--- src/rtl/pic_pc_stack_if.sv ---
// Decoder/fetch-side bundle for pic_pc_stack: control strobes in, PC and stack status out.
interface pic_pc_stack_if #(
  parameter int PC_W      = 13,
  parameter int JA_W      = 11,
  parameter int STK_DEPTH = 8
);
  localparam int CNT_W = $clog2(STK_DEPTH + 1);

  // No valid/ready handshake: every strobe is a level qualifier sampled at the
  // rising CLK edge, and the outputs are always valid.
  logic              HOLD;
  logic              JMP;
  logic [JA_W-1:0]   JADDR;
  logic              PUSH;
  logic              POP;
  logic              PCL_WE;
  logic [7:0]        PCL_D;
  logic [PC_W-9:0]   PCLATH;
  logic              FLAG_CLR;
  logic [PC_W-1:0]   PC;
  logic [PC_W-1:0]   TOS;
  logic [CNT_W-1:0]  STK_CNT;
  logic              OVF;
  logic              UNF;
  logic              TRAP;

  modport master (
    output HOLD, JMP, JADDR, PUSH, POP, PCL_WE, PCL_D, PCLATH, FLAG_CLR,
    input  PC, TOS, STK_CNT, OVF, UNF, TRAP
  );

  modport slave (
    input  HOLD, JMP, JADDR, PUSH, POP, PCL_WE, PCL_D, PCLATH, FLAG_CLR,
    output PC, TOS, STK_CNT, OVF, UNF, TRAP
  );
endinterface

--- src/rtl/pic_pc_stack.sv ---
// Program counter and hardware return stack with configurable depth and overflow policy.
// Optional macro STK_TRAP_EN: stack faults vector the PC to TRAP_VEC and pulse TRAP.
module pic_pc_stack #(
  parameter int PC_W      = 13,
  parameter int JA_W      = 11,
  parameter int STK_DEPTH = 8,
  parameter int WRAP_MODE = 1,
  parameter int RESET_VEC = 0,
  parameter int TRAP_VEC  = 4
) (
  input logic           CLK,
  input logic           RST,
  pic_pc_stack_if.slave bus
);
  localparam int CNT_W = $clog2(STK_DEPTH + 1);
  localparam int PTR_W = $clog2(STK_DEPTH);
  localparam logic [PC_W-1:0]  RST_PC   = PC_W'(RESET_VEC);
  localparam logic [PC_W-1:0]  TRAP_PC  = PC_W'(TRAP_VEC);
  localparam logic [PTR_W-1:0] PTR_LAST = PTR_W'(STK_DEPTH - 1);
  localparam logic [CNT_W-1:0] CNT_FULL = CNT_W'(STK_DEPTH);
  localparam bit               WRAP_EN  = (WRAP_MODE != 0);
`ifdef STK_TRAP_EN
  localparam bit TRAP_EN = 1'b1;
`else
  localparam bit TRAP_EN = 1'b0;
`endif

  generate
    if (PC_W < 9 || PC_W > 16 || JA_W >= PC_W || JA_W < 8 || STK_DEPTH < 2) begin : g_bad_cfg
      $error("pic_pc_stack: unsupported parameter combination");
    end
  endgenerate

  logic [PC_W-1:0]  pc_q, pc_d;
  logic [PTR_W-1:0] ptr_q, ptr_d;
  logic [CNT_W-1:0] cnt_q, cnt_d;
  logic             ovf_q, ovf_d;
  logic             unf_q, unf_d;
  logic             trap_q, trap_d;
  logic [PC_W-1:0]  stk_q [STK_DEPTH];

  logic [PTR_W-1:0] ptr_inc, ptr_dec;
  logic             push_only, pop_only, full, empty;
  logic             ovf_ev, unf_ev, fault;
  logic             stk_we, pop_vld;
  logic [PC_W-1:0]  pop_pc;

  // Explicit wrap so non-power-of-two depths never index past the last entry.
  assign ptr_inc   = (ptr_q == PTR_LAST) ? '0 : ptr_q + PTR_W'(1);
  assign ptr_dec   = (ptr_q == '0) ? PTR_LAST : ptr_q - PTR_W'(1);
  assign push_only = bus.PUSH & ~bus.POP;
  assign pop_only  = bus.POP & ~bus.PUSH;
  assign full      = (cnt_q == CNT_FULL);
  assign empty     = (cnt_q == '0);
  assign ovf_ev    = push_only & full;
  assign unf_ev    = pop_only & empty;
  assign fault     = ovf_ev | unf_ev;

  always_comb begin
    ptr_d   = ptr_q;
    cnt_d   = cnt_q;
    stk_we  = 1'b0;
    pop_vld = 1'b0;
    pop_pc  = pc_q;

    if (push_only) begin
      if (!full) begin
        stk_we = 1'b1;
        ptr_d  = ptr_inc;
        cnt_d  = cnt_q + CNT_W'(1);
      end else if (WRAP_EN && !TRAP_EN) begin
        stk_we = 1'b1;
        ptr_d  = ptr_inc;
      end
    end else if (pop_only) begin
      pop_vld = 1'b1;
      if (!empty) begin
        ptr_d  = ptr_dec;
        cnt_d  = cnt_q - CNT_W'(1);
        pop_pc = stk_q[ptr_dec];
      end else if (TRAP_EN) begin
        pop_pc = TRAP_PC;
      end else if (WRAP_EN) begin
        ptr_d  = ptr_dec;
        pop_pc = stk_q[ptr_dec];
      end else begin
        pop_pc = RST_PC;
      end
    end
  end

  // A fault raised in the same cycle as FLAG_CLR keeps the flag set.
  always_comb begin
    ovf_d  = ovf_q;
    unf_d  = unf_q;
    trap_d = TRAP_EN & fault;
    if (ovf_ev)            ovf_d = 1'b1;
    else if (bus.FLAG_CLR) ovf_d = 1'b0;
    if (unf_ev)            unf_d = 1'b1;
    else if (bus.FLAG_CLR) unf_d = 1'b0;
  end

  always_comb begin
    pc_d = pc_q + PC_W'(1);
    if (bus.JMP)                pc_d = {bus.PCLATH[PC_W-9:JA_W-8], bus.JADDR};
    else if (bus.PCL_WE)        pc_d = {bus.PCLATH, bus.PCL_D};
    else if (TRAP_EN && fault)  pc_d = TRAP_PC;
    else if (pop_vld)           pc_d = pop_pc;
    else if (bus.HOLD)          pc_d = pc_q;
  end

  always_ff @(posedge CLK) begin
    if (RST) begin
      pc_q   <= RST_PC;
      ptr_q  <= '0;
      cnt_q  <= '0;
      ovf_q  <= 1'b0;
      unf_q  <= 1'b0;
      trap_q <= 1'b0;
    end else begin
      pc_q   <= pc_d;
      ptr_q  <= ptr_d;
      cnt_q  <= cnt_d;
      ovf_q  <= ovf_d;
      unf_q  <= unf_d;
      trap_q <= trap_d;
    end
  end

  // Stack RAM is deliberately left out of reset.
  always_ff @(posedge CLK) begin
    if (stk_we && !RST) stk_q[ptr_q] <= pc_q;
  end

  assign bus.PC      = pc_q;
  assign bus.TOS     = empty ? RST_PC : stk_q[ptr_dec];
  assign bus.STK_CNT = cnt_q;
  assign bus.OVF     = ovf_q;
  assign bus.UNF     = unf_q;
  assign bus.TRAP    = trap_q;
endmodule

--- src/flat_wrapper.sv ---
// flat-port wrapper written by rule: the top's interface ports become plain ports
module pic_pc_stack_flat 
#(
  parameter int PC_W      = 13,
  parameter int JA_W      = 11,
  parameter int STK_DEPTH = 8,
  parameter int WRAP_MODE = 1,
  parameter int RESET_VEC = 0,
  parameter int TRAP_VEC  = 4
)
  (CLK, RST, bus_HOLD, bus_JMP, bus_JADDR, bus_PUSH, bus_POP, bus_PCL_WE, bus_PCL_D, bus_PCLATH, bus_FLAG_CLR, bus_PC, bus_TOS, bus_STK_CNT, bus_OVF, bus_UNF, bus_TRAP);
  pic_pc_stack_if #(.PC_W(PC_W), .JA_W(JA_W), .STK_DEPTH(STK_DEPTH)) bus_i ();
  input logic CLK;
  input logic RST;
  input wire logic [$bits(bus_i.HOLD)-1:0] bus_HOLD;
  input wire logic [$bits(bus_i.JMP)-1:0] bus_JMP;
  input wire logic [$bits(bus_i.JADDR)-1:0] bus_JADDR;
  input wire logic [$bits(bus_i.PUSH)-1:0] bus_PUSH;
  input wire logic [$bits(bus_i.POP)-1:0] bus_POP;
  input wire logic [$bits(bus_i.PCL_WE)-1:0] bus_PCL_WE;
  input wire logic [$bits(bus_i.PCL_D)-1:0] bus_PCL_D;
  input wire logic [$bits(bus_i.PCLATH)-1:0] bus_PCLATH;
  input wire logic [$bits(bus_i.FLAG_CLR)-1:0] bus_FLAG_CLR;
  output wire logic [$bits(bus_i.PC)-1:0] bus_PC;
  output wire logic [$bits(bus_i.TOS)-1:0] bus_TOS;
  output wire logic [$bits(bus_i.STK_CNT)-1:0] bus_STK_CNT;
  output wire logic [$bits(bus_i.OVF)-1:0] bus_OVF;
  output wire logic [$bits(bus_i.UNF)-1:0] bus_UNF;
  output wire logic [$bits(bus_i.TRAP)-1:0] bus_TRAP;
  assign bus_i.HOLD = bus_HOLD;
  assign bus_i.JMP = bus_JMP;
  assign bus_i.JADDR = bus_JADDR;
  assign bus_i.PUSH = bus_PUSH;
  assign bus_i.POP = bus_POP;
  assign bus_i.PCL_WE = bus_PCL_WE;
  assign bus_i.PCL_D = bus_PCL_D;
  assign bus_i.PCLATH = bus_PCLATH;
  assign bus_i.FLAG_CLR = bus_FLAG_CLR;
  assign bus_PC = bus_i.PC;
  assign bus_TOS = bus_i.TOS;
  assign bus_STK_CNT = bus_i.STK_CNT;
  assign bus_OVF = bus_i.OVF;
  assign bus_UNF = bus_i.UNF;
  assign bus_TRAP = bus_i.TRAP;
  pic_pc_stack #(.PC_W(PC_W), .JA_W(JA_W), .STK_DEPTH(STK_DEPTH), .WRAP_MODE(WRAP_MODE), .RESET_VEC(RESET_VEC), .TRAP_VEC(TRAP_VEC)) u_core (.CLK(CLK), .RST(RST), .bus(bus_i));
endmodule
--- config.mk ---
export PLATFORM = ihp-sg13g2
export DESIGN_NAME = pic_pc_stack_flat
export DESIGN_NICKNAME = d
export VERILOG_FILES = /design/src/rtl/pic_pc_stack_if.sv /design/src/rtl/pic_pc_stack.sv /design/src/flat_wrapper.sv
export SDC_FILE = /design/constraint.sdc
export NUM_CORES = 1
export LEC_CHECK = 0
export ABC_AREA = 1
export BUFFER_PORTS_ARGS = -buffer_cell sg13g2_buf_2
export CELL_PAD_IN_SITES_DETAIL_PLACEMENT = 1
export CELL_PAD_IN_SITES_GLOBAL_PLACEMENT = 1
export CORE_UTILIZATION = 42
export DETAILED_ROUTE_END_ITERATION = 7
export PLACE_DENSITY = 0.79
export SKIP_LAST_GASP = 1
export SLEW_MARGIN = 10
export SYNTH_ARGS = -nofsm -noshare
export SYNTH_HDL_FRONTEND = slang
export SYNTH_SLANG_ARGS = --single-unit
--- constraint.sdc ---
create_clock -name CLK -period 1.4 [get_ports CLK]
set_clock_uncertainty 0.2 [all_clocks]
set_input_delay 0.21 -clock CLK [delete_from_list [all_inputs] [get_ports CLK]]
set_output_delay 0.21 -clock CLK [all_outputs]
set_load 0.05 [all_outputs]
==> flow_metrics.env, run 1 <==
export IMPL_fin_area_mm2=0.01699
export IMPL_max_slew_margin_pct=88.69
export IMPL_p_sw_share_pct=23.74
export IMPL_antenna_found_initial=0
export IMPL_first_pass_iters=5
export IMPL_p_per_area_mw_per_mm2=753.9
export IMPL_dpl_cell_count=1017
export IMPL_clockBufferDepth=3
export IMPL_startpoint_type="register"
export IMPL_clk_pin_slew_ps=30
export IMPL_drc=0
export IMPL_mappedNetlistArea_mm2=0.01133
export IMPL_timing_setup_tns_ps=-15720
export IMPL_clock_sinks=126
export IMPL_cellInternalPower_uw=9769
export IMPL_clkPwrFrac_pct=38.2
export IMPL_drv_cap=0
export IMPL_fin_crit_ps=2063
export IMPL_first_global_vias=7026
export IMPL_overflow=0
export IMPL_die_h_um=199.3
export IMPL_start_util_pct=42.59
export IMPL_dp_hpwl_um=21190
export IMPL_worstPathArrival_ps=1650
export IMPL_fin_util_pct=63.87
export IMPL_syn_avg_cell_area_um2=15.44
export IMPL_synthCells=734
export IMPL_status="complete, but fails checks"
export IMPL_yosysWarnings=1
export IMPL_drv_fanout=1
export IMPL_seqPwrFrac_pct=44.7
export IMPL_fin_cells=1151
export IMPL_grtUsageTotal_pct=12.51
export IMPL_rsz0062_at_grt="yes"
export IMPL_drt_iter0_markers=843
export IMPL_cts_buffers_inserted=49
export IMPL_clk_latency_ps=380
export IMPL_finalCritPeriodShare_pct=147.3
export IMPL_core_area_mm2=0.02660
export IMPL_root_buffer="buf_8"
export IMPL_fmax_mhz=484.8
export IMPL_yosysUniqueCellTypes=28
export IMPL_numPortBuffers=63
export IMPL_path_cells="nor2_2 > xnor2_1 > buf_2 > buf_2 > nand3_1 > o21ai_1 > nor2_2 > buf_8"
export IMPL_metal4_length_um=5353
export IMPL_cts_tree="built"
export IMPL_tightest_slew_ps=283.7
export IMPL_syn2layout_area_growth_pct=49.96
export IMPL_p_switching_uw=3041
export IMPL_num_antenna_cells=0
export IMPL_ant_nets=0
export IMPL_routed_via_count=7669
export IMPL_violations="fanout limit, setup timing"
export IMPL_hold_viol_final=0
export IMPL_power_frac_comb_pct=17.1
export IMPL_crit_type="reg -> out"
export IMPL_die_w_um=199.3
export IMPL_ys_seq_elements=126
export IMPL_peakVddDrop_uv=15810
export IMPL_h_tree_depth=5
export IMPL_gp_congestion=0.4812
export IMPL_path_max_fanout=5
export IMPL_worst_slack_ps=-662.7
export IMPL_finalNetCount=1183
export IMPL_ioPinCount=65
export IMPL_grt_pass1_wl_um=54750
export IMPL_setup_viol=57
export IMPL_holdWs_ps=43.82
export IMPL_wl_per_cell_um=36.29
export IMPL_dr_wl_metal3_um=14220
export IMPL_layout_drive_gt1_share_pct=21.89
export IMPL_die_area_mm2=0.03970
export IMPL_hold_path_class="in -> reg"
export IMPL_nFillCells=1760
export IMPL_placed_area_mm2=0.01403
export IMPL_slew_violations=0
export IMPL_slowest_delay_ps=220
export IMPL_synth_yosys_seq_area_share_pct=54.48
export IMPL_wl_metal2_um=22090
export IMPL_drt_wl_total_um=41770
export IMPL_final_cell_mix="163 x nand2_1, 155 x o21ai_1, 126 x tiehi, 118 x buf_1, 117 x dfrbpq_1"
export IMPL_tapCellCount=0
export IMPL_vias_per_cell=6.663
export IMPL_grt_max_degree=17
export IMPL_worstPathRequired_ps=990
export IMPL_leakage_uw=0.6043
export IMPL_slowest_stage="dfrbpq_2"
export IMPL_rows=43
export IMPL_end_kind="output port"
export IMPL_final_common_cell="nand2_1"
layout make-up:
cell class / count / area (um2) / area share, %
clock buffers: 49 / 1504 / 8.852
clock inverters: 2 / 10.89 / 0.06407
inverters: 37 / 219.5 / 1.292
multi-input cells: 513 / 4583 / 26.97
flip-flops and latches: 126 / 6189 / 36.42
tie cells: 127 / 921.7 / 5.424
repair buffers: 297 / 3563 / 20.97
per-stage QoR:
| step | power [uW] | setup slack, ps |
|---|---|---|
| 2_1_floorplan | 6673 | -218.7 |
| 3_3_place_gp | 7275 | -179.4 |
| 3_5_place_dp | 7323 | -262.1 |
| 4_1_cts | 12420 | -495.1 |
| 5_1_grt | 13180 | -707.9 |
| 6_report | 12810 | -662.7 |
power by group through the flow:
stage / Combinational [uW] / Clock, uW / Sequential (uW)
2_1_floorplan: 923 / 0 / 5750
3_3_place_gp: 1560 / 0 / 5710
3_5_place_dp: 1610 / 0 / 5720
4_1_cts: 1910 / 4810 / 5690
5_1_grt: 2320 / 5100 / 5760
6_report: 2190 / 4900 / 5730
worst paths after layout:
check / from / endpoint / slack [ps] / depth (start not counted)
setup / recovery: u_core.ptr_q[0] / bus_TOS[10] / -660 / 8
hold / removal: bus_JMP / u_core.bus.PC[6] / 40 / 5
setup reg to reg: u_core.ptr_q[0] / u_core.bus.PC[10] / -640 / 14
hold reg to reg: u_core.stk_q[0][12] / u_core.stk_q[0][12] / 90 / 2
synthesized netlist by cell type, drive strengths merged:
library cell	n	area share [%]
o21ai	155	12
a21oi	49	4.0
nor2b	3	0.24
inv	37	1.8
tiehi	1	0.064
nand2	173	11
xnor2	7	0.90
a22oi	34	3.3
nand2b	7	0.61
nand3	34	2.7
a221oi	1	0.13
nor2	32	2.1
a21o	1	0.11
buf	56	4.3
dfrbpq	126	54
nor3	4	0.45
nand4	12	1.2
and2	1	0.080
tielo	1	0.064
registers in the layout (all words and copies together) (netlist names):
| register | flops |
|---|---|
| u_core.stk_q | 104 |
| u_core.ptr_q | 3 |
| u_core.bus.STK_CNT | 4 |
| u_core.bus.PC | 13 |
| u_core.bus.OVF | 1 |
| u_core.bus.UNF | 1 |
what timing repair did:
item                                    in CTS  in global routing
pin swaps                                   20                 23
endpoints found under the setup margin     102                118
hold endpoints to repair                    17                  0
hold buffers                                31                  0
setup buffers                               34                 26
resized for setup                           55                 40
critical path, delay by kind of cell (launching register included):
family	cells	cell delay (ps)
compound gates	1	120
xor+xnor	1	220
buf+inv	3	380
flops	1	220
simple gates	3	340
layer usage:
metal / GRT usage, % / part of all wire, % / up-vias
Metal4: 1.432 / 13 / 15
Metal1: - / - / 3320
Metal2: 34.90 / 53 / 3734
Metal5: 0 / 0.23 / -
Metal3: 15.95 / 34 / 600
logic make-up after synthesis:
kind of cell           synth area share, %
AND/OR/NAND/NOR                      18.48
AO/OA/AOI/OAI                        19.93
flip-flops                           54.48
buffers and inverters                6.086
XOR/XNOR                            0.8968
other                               0.1281
Power figures use the tool's default switching activity.
==> run 2: changes to the inputs <==
--- a/config.mk
+++ b/config.mk
@@ -10,6 +10,8 @@
 export CELL_PAD_IN_SITES_DETAIL_PLACEMENT = 1
 export CELL_PAD_IN_SITES_GLOBAL_PLACEMENT = 1
 export CORE_UTILIZATION = 42
+export CTS_BUF_LIST = sg13g2_buf_16
+export CTS_CLUSTER_SIZE = 5
 export DETAILED_ROUTE_END_ITERATION = 7
 export PLACE_DENSITY = 0.79
 export SKIP_LAST_GASP = 1
==> flow_metrics.env, run 2 (synthesis gave the netlist of run 1 again) <==
export IMPL_tightest_slew_ps=294.0
export IMPL_cp_endpoint="bus_TOS[10]"
export IMPL_hold_viol_final=0
export IMPL_r2r_start="u_core.ptr_q[1]"
export IMPL_startpoint="u_core.ptr_q[1]"
export IMPL_routed_via_count=7855
export IMPL_die_area_mm2=0.03970
export IMPL_wl_per_cell_um=40.23
export IMPL_seqPwrFrac_pct=38.1
export IMPL_largest_register_ffs=104
export IMPL_clk_pin_slew_ps=20
export IMPL_dp_hpwl_um=21190
export IMPL_tapCellCount=0
export IMPL_status="complete, but fails checks"
export IMPL_root_buffer="buf_16"
export IMPL_cellInternalPower_uw=11560
export IMPL_fin_crit_ps=2044
export IMPL_clkPwrFrac_pct=46.1
export IMPL_num_antenna_cells=0
export IMPL_p_switching_uw=3535
export IMPL_regToRegSetupSlack_ps=-560
export IMPL_p_per_area_mw_per_mm2=829.6
export IMPL_clockBufferDepth=3
export IMPL_clock_sinks=126
export IMPL_antenna_found_initial=0
export IMPL_vias_per_cell=6.878
export IMPL_grt_max_degree=17
export IMPL_numPortBuffers=63
export IMPL_setup_viol=100
export IMPL_reg2reg_depth=13
export IMPL_peakVddDrop_uv=14650
export IMPL_power_frac_comb_pct=15.8
export IMPL_max_slew_margin_pct=88.28
export IMPL_holdWs_ps=29.34
export IMPL_h_tree_depth=5
export IMPL_drc=0
export IMPL_drt_iter0_markers=813
export IMPL_leakage_uw=0.5679
export IMPL_worst_slack_ps=-644.4
export IMPL_core_area_mm2=0.02660
export IMPL_worstPathRequired_ps=990
export IMPL_hold_path_class="in -> reg"
export IMPL_crit_type="reg -> out"
export IMPL_finalCritPeriodShare_pct=146.0
export IMPL_final_common_cell="o21ai_1"
export IMPL_p_sw_share_pct=23.42
export IMPL_drt_wl_total_um=45950
export IMPL_overflow=0
export IMPL_ioPinCount=65
export IMPL_ant_nets=0
export IMPL_start_util_pct=42.59
export IMPL_rows=43
export IMPL_rsz0062_at_grt="yes"
export IMPL_gp_congestion=0.4812
export IMPL_drv_fanout=1
export IMPL_finalNetCount=1174
export IMPL_clk_latency_ps=300
export IMPL_die_w_um=199.3
export IMPL_grt_pass1_wl_um=56860
export IMPL_fmax_mhz=489.1
export IMPL_cts_tree="built"
export IMPL_r2r_end="u_core.bus.PC[10]"
export IMPL_timing_setup_tns_ps=-21240
export IMPL_end_kind="output port"
export IMPL_final_cell_mix="155 x o21ai_1, 140 x nand2_1, 126 x tiehi, 117 x dfrbpq_1, 101 x buf_1"
export IMPL_drv_cap=0
export IMPL_die_h_um=199.3
export IMPL_slew_violations=0
export IMPL_layout_drive_gt1_share_pct=26.27
export IMPL_cts_buffers_inserted=49
export IMPL_syn2layout_area_growth_pct=60.58
export IMPL_startpoint_type="register"
export IMPL_first_global_vias=7201
export IMPL_top_register="u_core.stk_q"
export IMPL_grtUsageTotal_pct=12.99
export IMPL_worstPathArrival_ps=1630
export IMPL_violations="fanout limit, setup timing"
export IMPL_path_max_fanout=5
export IMPL_first_pass_iters=4
[run 2: cell types whose count changed in the layout (fill, tap and decap cells not counted), sizes merged]
cell / before / now
dlygate4sd3: 31 / 15
buf: 315 / 322
[run 2: final cells by class]
class | instances | area (um2)
fill | 1649 | 8410
tie | 127 | 921.7
timing repair buffer | 288 | 3948
clock inverter | 2 | 10.89
clock buffer | 49 | 2223
multi-input combinational | 513 | 4672
sequential | 126 | 6189
inverter | 37 | 230.4
[run 2: metal layers]
layer | share of wire [%] | wire length, um | global-route usage [%] | vias to the layer above
Metal1 | - | - | - | 3304
Metal5 | 0.11 | 51 | 0 | -
Metal4 | 13 | 6039 | 1.410 | 10
Metal2 | 53 | 24380 | 35.94 | 3939
Metal3 | 34 | 15480 | 16.87 | 602
[run 2: power groups by stage]
stage	clock (uW)	combinational, uW	sequential (uW)
after floorplan	0	923	5750
after global placement	0	1560	5710
after detailed placement	0	1610	5720
after CTS	6820	1990	5700
after global routing	7130	2500	5780
final	6950	2380	5760
[run 2: critical path, cell delays in order (launching register included)]
cell and delay, ps:
dfrbpq_2 220, nor2_2 130, xnor2_1 190, buf_2 160, buf_2 110, nand3_1 150
o21ai_1 110, buf_1 130, nor2_2 40, buf_8 90
[run 2: worst min-delay path by stage]
stage,start,to,depth (start not counted)
after floorplan,u_core.stk_q[0][8],u_core.stk_q[0][8],2
after global placement,u_core.stk_q[2][2],u_core.stk_q[2][2],2
after detailed placement,u_core.stk_q[6][10],u_core.stk_q[6][10],2
after CTS,bus_PCL_D[0],u_core.bus.PC[0],5
after global routing,bus_PCLATH[2],u_core.bus.PC[10],4
final,bus_PCLATH[2],u_core.bus.PC[10],4
[run 2: per-stage QoR]
| stage | setup WS [ps] | instance area (um2) | power (uW) | cells | utilization, % |
|---|---|---|---|---|---|
| finish | -644.4 | 18190 | 15090 | 1142 | 68.39 |
| global route | -724.2 | 18190 | 15410 | 1142 | 68.39 |
| CTS | -426.1 | 17160 | 14510 | 1114 | 64.50 |
| detailed placement | -262.1 | 14030 | 7323 | 1017 | 52.72 |
| global placement | -179.4 | 14030 | 7275 | 1017 | 52.72 |
| floorplan | -218.7 | 12330 | 6673 | 859 | - |
[run 2: what timing repair did]
action	CTS	global route
hold endpoints to repair	15	0
hold buffers	15	0
resized for setup	64	116
setup buffers	36	36
setup endpoints to repair	103	122
pin swaps	34	48
==> run 3: changes to the inputs <==
--- a/config.mk
+++ b/config.mk
@@ -5,15 +5,14 @@
 export SDC_FILE = /design/constraint.sdc
 export NUM_CORES = 1
 export LEC_CHECK = 0
-export ABC_AREA = 1
 export BUFFER_PORTS_ARGS = -buffer_cell sg13g2_buf_2
 export CELL_PAD_IN_SITES_DETAIL_PLACEMENT = 1
 export CELL_PAD_IN_SITES_GLOBAL_PLACEMENT = 1
-export CORE_UTILIZATION = 42
+export CORE_UTILIZATION = 45
 export CTS_BUF_LIST = sg13g2_buf_16
 export CTS_CLUSTER_SIZE = 5
 export DETAILED_ROUTE_END_ITERATION = 7
-export PLACE_DENSITY = 0.79
+export PLACE_DENSITY = 0.8
 export SKIP_LAST_GASP = 1
 export SLEW_MARGIN = 10
 export SYNTH_ARGS = -nofsm -noshare
==> flow_metrics.env, run 3 <==
export IMPL_crit_type="reg -> out"
export IMPL_synth_mux_area_share_pct=23.98
export IMPL_synth_compound_area_share_pct=6.869
export IMPL_place_ws_ps=-137.5
export IMPL_crit_family="buffers and inverters"
export IMPL_antenna_found_initial=0
export IMPL_synth_top_cell_by_area="dfrbpq_1"
export IMPL_final_common_cell="tiehi"
export IMPL_dr_wl_metal3_um=16900
export IMPL_hold_path_class="in -> reg"
export IMPL_numPortBuffers=63
export IMPL_syn2layout_area_growth_pct=45.89
export IMPL_cp_endpoint="bus_TOS[3]"
export IMPL_ant_nets=0
export IMPL_worstPathRequired_ps=990
export IMPL_die_h_um=199.6
export IMPL_routed_via_count=6735
export IMPL_largest_register_ffs=104
export IMPL_tapCellCount=0
export IMPL_tightest_slew_ps=360.2
export IMPL_clk_latency_ps=290
export IMPL_slew_violations=0
export IMPL_holdWs_ps=57.27
export IMPL_mappedNetlistArea_mm2=0.01220
export IMPL_grt_max_degree=17
export IMPL_r2r_start="u_core.ptr_q[1]"
export IMPL_status="complete, but fails checks"
export IMPL_dp_hpwl_um=21080
export IMPL_die_w_um=199.6
export IMPL_path_max_fanout=6
export IMPL_fin_crit_ps=1829
export IMPL_syn_avg_cell_area_um2=21.21
export IMPL_violations="fanout limit, setup timing"
export IMPL_finalNetCount=961
export IMPL_path_cells="o21ai_1 > nand2_2 > buf_2 > buf_8 > mux2_1 > nor2b_2 > buf_8"
export IMPL_startpoint="u_core.ptr_q[0]"
export IMPL_cts_tree="built"
export IMPL_vias_per_cell=7.234
export IMPL_path_buf_inv=3
export IMPL_reg2reg_depth=9
export IMPL_die_area_mm2=0.03986
export IMPL_finalCritPeriodShare_pct=130.6
export IMPL_synth_yosys_seq_area_share_pct=50.60
export IMPL_metal4_length_um=4882
export IMPL_synth_xor_area_share_pct=0.7140
export IMPL_fmax_mhz=546.7
export IMPL_synth_ff_type="dfrbpq_1"
export IMPL_yosys_area_share_simple_pct=11.38
export IMPL_ys_seq_elements=126
export IMPL_drc=0
export IMPL_drt_wl_total_um=44000
export IMPL_setup_viol=53
export IMPL_worst_slack_ps=-429.0
export IMPL_slowest_delay_ps=230
export IMPL_rsz0062_at_grt="yes"
export IMPL_worstPathArrival_ps=1420
export IMPL_ioPinCount=65
export IMPL_clk_pin_slew_ps=20
export IMPL_synth_top_area_share_pct=50.60
export IMPL_drv_fanout=1
export IMPL_hold_viol_final=0
export IMPL_cp_depth=7
export IMPL_rows=43
export IMPL_gp_congestion=0.4676
export IMPL_overflow=0
export IMPL_startpoint_type="register"
export IMPL_num_antenna_cells=0
export IMPL_wl_per_cell_um=47.27
export IMPL_peakVddDrop_uv=11620
export IMPL_grtUsageTotal_pct=13.15
export IMPL_dpl_cell_count=838
export IMPL_fin_cells=931
export IMPL_yosysUniqueCellTypes=36
export IMPL_synthCells=575
export IMPL_synth_common_cells="126 x dfrbpq_1, 115 x mux2_1, 31 x buf_1"
export IMPL_layout_drive_gt1_share_pct=26.21
export IMPL_core_area_mm2=0.02668
export IMPL_clock_sinks=126
export IMPL_final_cell_mix="126 x tiehi, 116 x dfrbpq_1, 111 x mux2_1, 98 x buf_1, 76 x buf_2"
export IMPL_r2r_end="u_core.bus.PC[10]"
export IMPL_p_per_area_mw_per_mm2=834.8
export IMPL_drv_cap=0
export IMPL_slowest_stage="dfrbpq_2"
export IMPL_regToRegSetupSlack_ps=-310
export IMPL_clockBufferDepth=3
export IMPL_end_kind="output port"
export IMPL_grt_pass1_wl_um=57070
export IMPL_yosysWarnings=1
export IMPL_h_tree_depth=5
export IMPL_drt_iter0_markers=836
export IMPL_top_register="u_core.stk_q"
export IMPL_leakage_uw=0.6267
export IMPL_first_global_vias=6661
export IMPL_start_util_pct=45.72
export IMPL_wl_metal2_um=22200
export IMPL_yosysMostFrequentCell="dfrbpq_1"
export IMPL_synth_comb_area_leader="multiplexers"
export IMPL_root_buffer="buf_16"
export IMPL_first_pass_iters=4
export IMPL_synth_area_top_cells="dfrbpq_1 51%, mux2_1 17%, mux4_1 6.9%"
export IMPL_max_slew_margin_pct=85.63
export IMPL_cp_common_cell="buf_8"
export IMPL_cts_buffers_inserted=49
[run 3: cell types whose count changed in the layout (fill, tap and decap cells not counted), moves of 11 or more]
cell / before / now
nand2_2: 33 / 7
a22oi_1: 34 / 9
and2_1: 1 / 13
buf_8: 64 / 47
o21ai_1: 155 / 24
nand3_1: 34 / 17
mux2_1: 0 / 111
nand2_1: 140 / 15
a221oi_1: 1 / 12
a21oi_1: 39 / 13
mux4_1: 0 / 22
nor2_2: 18 / 6
inv_1: 33 / 18
[run 3: cell type report]
cell class,instances,area (um2)
Sequential cell,126,6191
Clock inverter,4,21.77
Multi-Input combinational cell,371,5414
Tie cell,127,921.7
Clock buffer,49,2223
Fill cell,1485,8887
Timing Repair Buffer,240,2948
Inverter,14,76.20
[run 3: cells by family (layout without fill, tap and decap cells)]
| kind of cell | after synthesis | after routing |
|---|---|---|
| other cells | 2 | 127 |
| flops | 126 | 126 |
| mux | 137 | 137 |
| simple gates | 149 | 149 |
| xor+xnor | 6 | 6 |
| buf+inv | 76 | 307 |
| compound gates | 79 | 79 |
[run 3: how the worst min path moves through the flow]
stage / start / endpoint / slack [ps] / cells after the start
after CTS: bus_PCLATH[4] / u_core.bus.PC[12] / 9 / 4
final: bus_PCLATH[4] / u_core.bus.PC[12] / 60 / 4
after floorplan: u_core.stk_q[1][10] / u_core.stk_q[1][10] / 100 / 1
after detailed placement: u_core.bus.OVF / u_core.bus.OVF / 90 / 2
after global routing: bus_PCLATH[4] / u_core.bus.PC[12] / 50 / 4
after global placement: u_core.bus.OVF / u_core.bus.OVF / 90 / 2
[run 3: per-stage QoR]
step           TNS [ps]  total power [uW]  area (um2)  util, %
5_1_grt          -12100             15120       17800    66.69
4_1_cts           -8424             14320       17310    64.86
3_5_place_dp      -7977              7257       14420    54.03
3_3_place_gp      -4007              7181       14420    54.03
2_1_floorplan    -148.7              6778       13250        -
6_report          -9362             14860       17800    66.69
[run 3: layer usage]
| layer | GRT usage [%] | vias to the layer above | part of all wire, % |
|---|---|---|---|
| Metal1 | - | 2774 | - |
| Metal2 | 35.13 | 3460 | 50 |
| Metal3 | 17.92 | 495 | 38 |
| Metal4 | 1.581 | 6 | 11 |
| Metal5 | 0 | - | 0.045 |
[run 3: repair_timing]
action | CTS | global route
resized for setup | 68 | 49
setup buffers | 25 | 29
hold buffers | 5 | 0
hold endpoints to repair | 5 | 0
pin swaps | 23 | 33
setup endpoints to repair | 131 | 131
[run 3: tightest hold or removal path, cell delays in order]
cell and delay [ps]:
buf_2 60, and2_1 80, a221oi_1 90, nor4_2 70
[run 3: where the power goes]
group	total, uW	internal, uW	switching, uW
Sequential	5840	5570	269
Combinational	1990	1030	963
Clock	7020	5070	1950
Total	14900	11700	3180
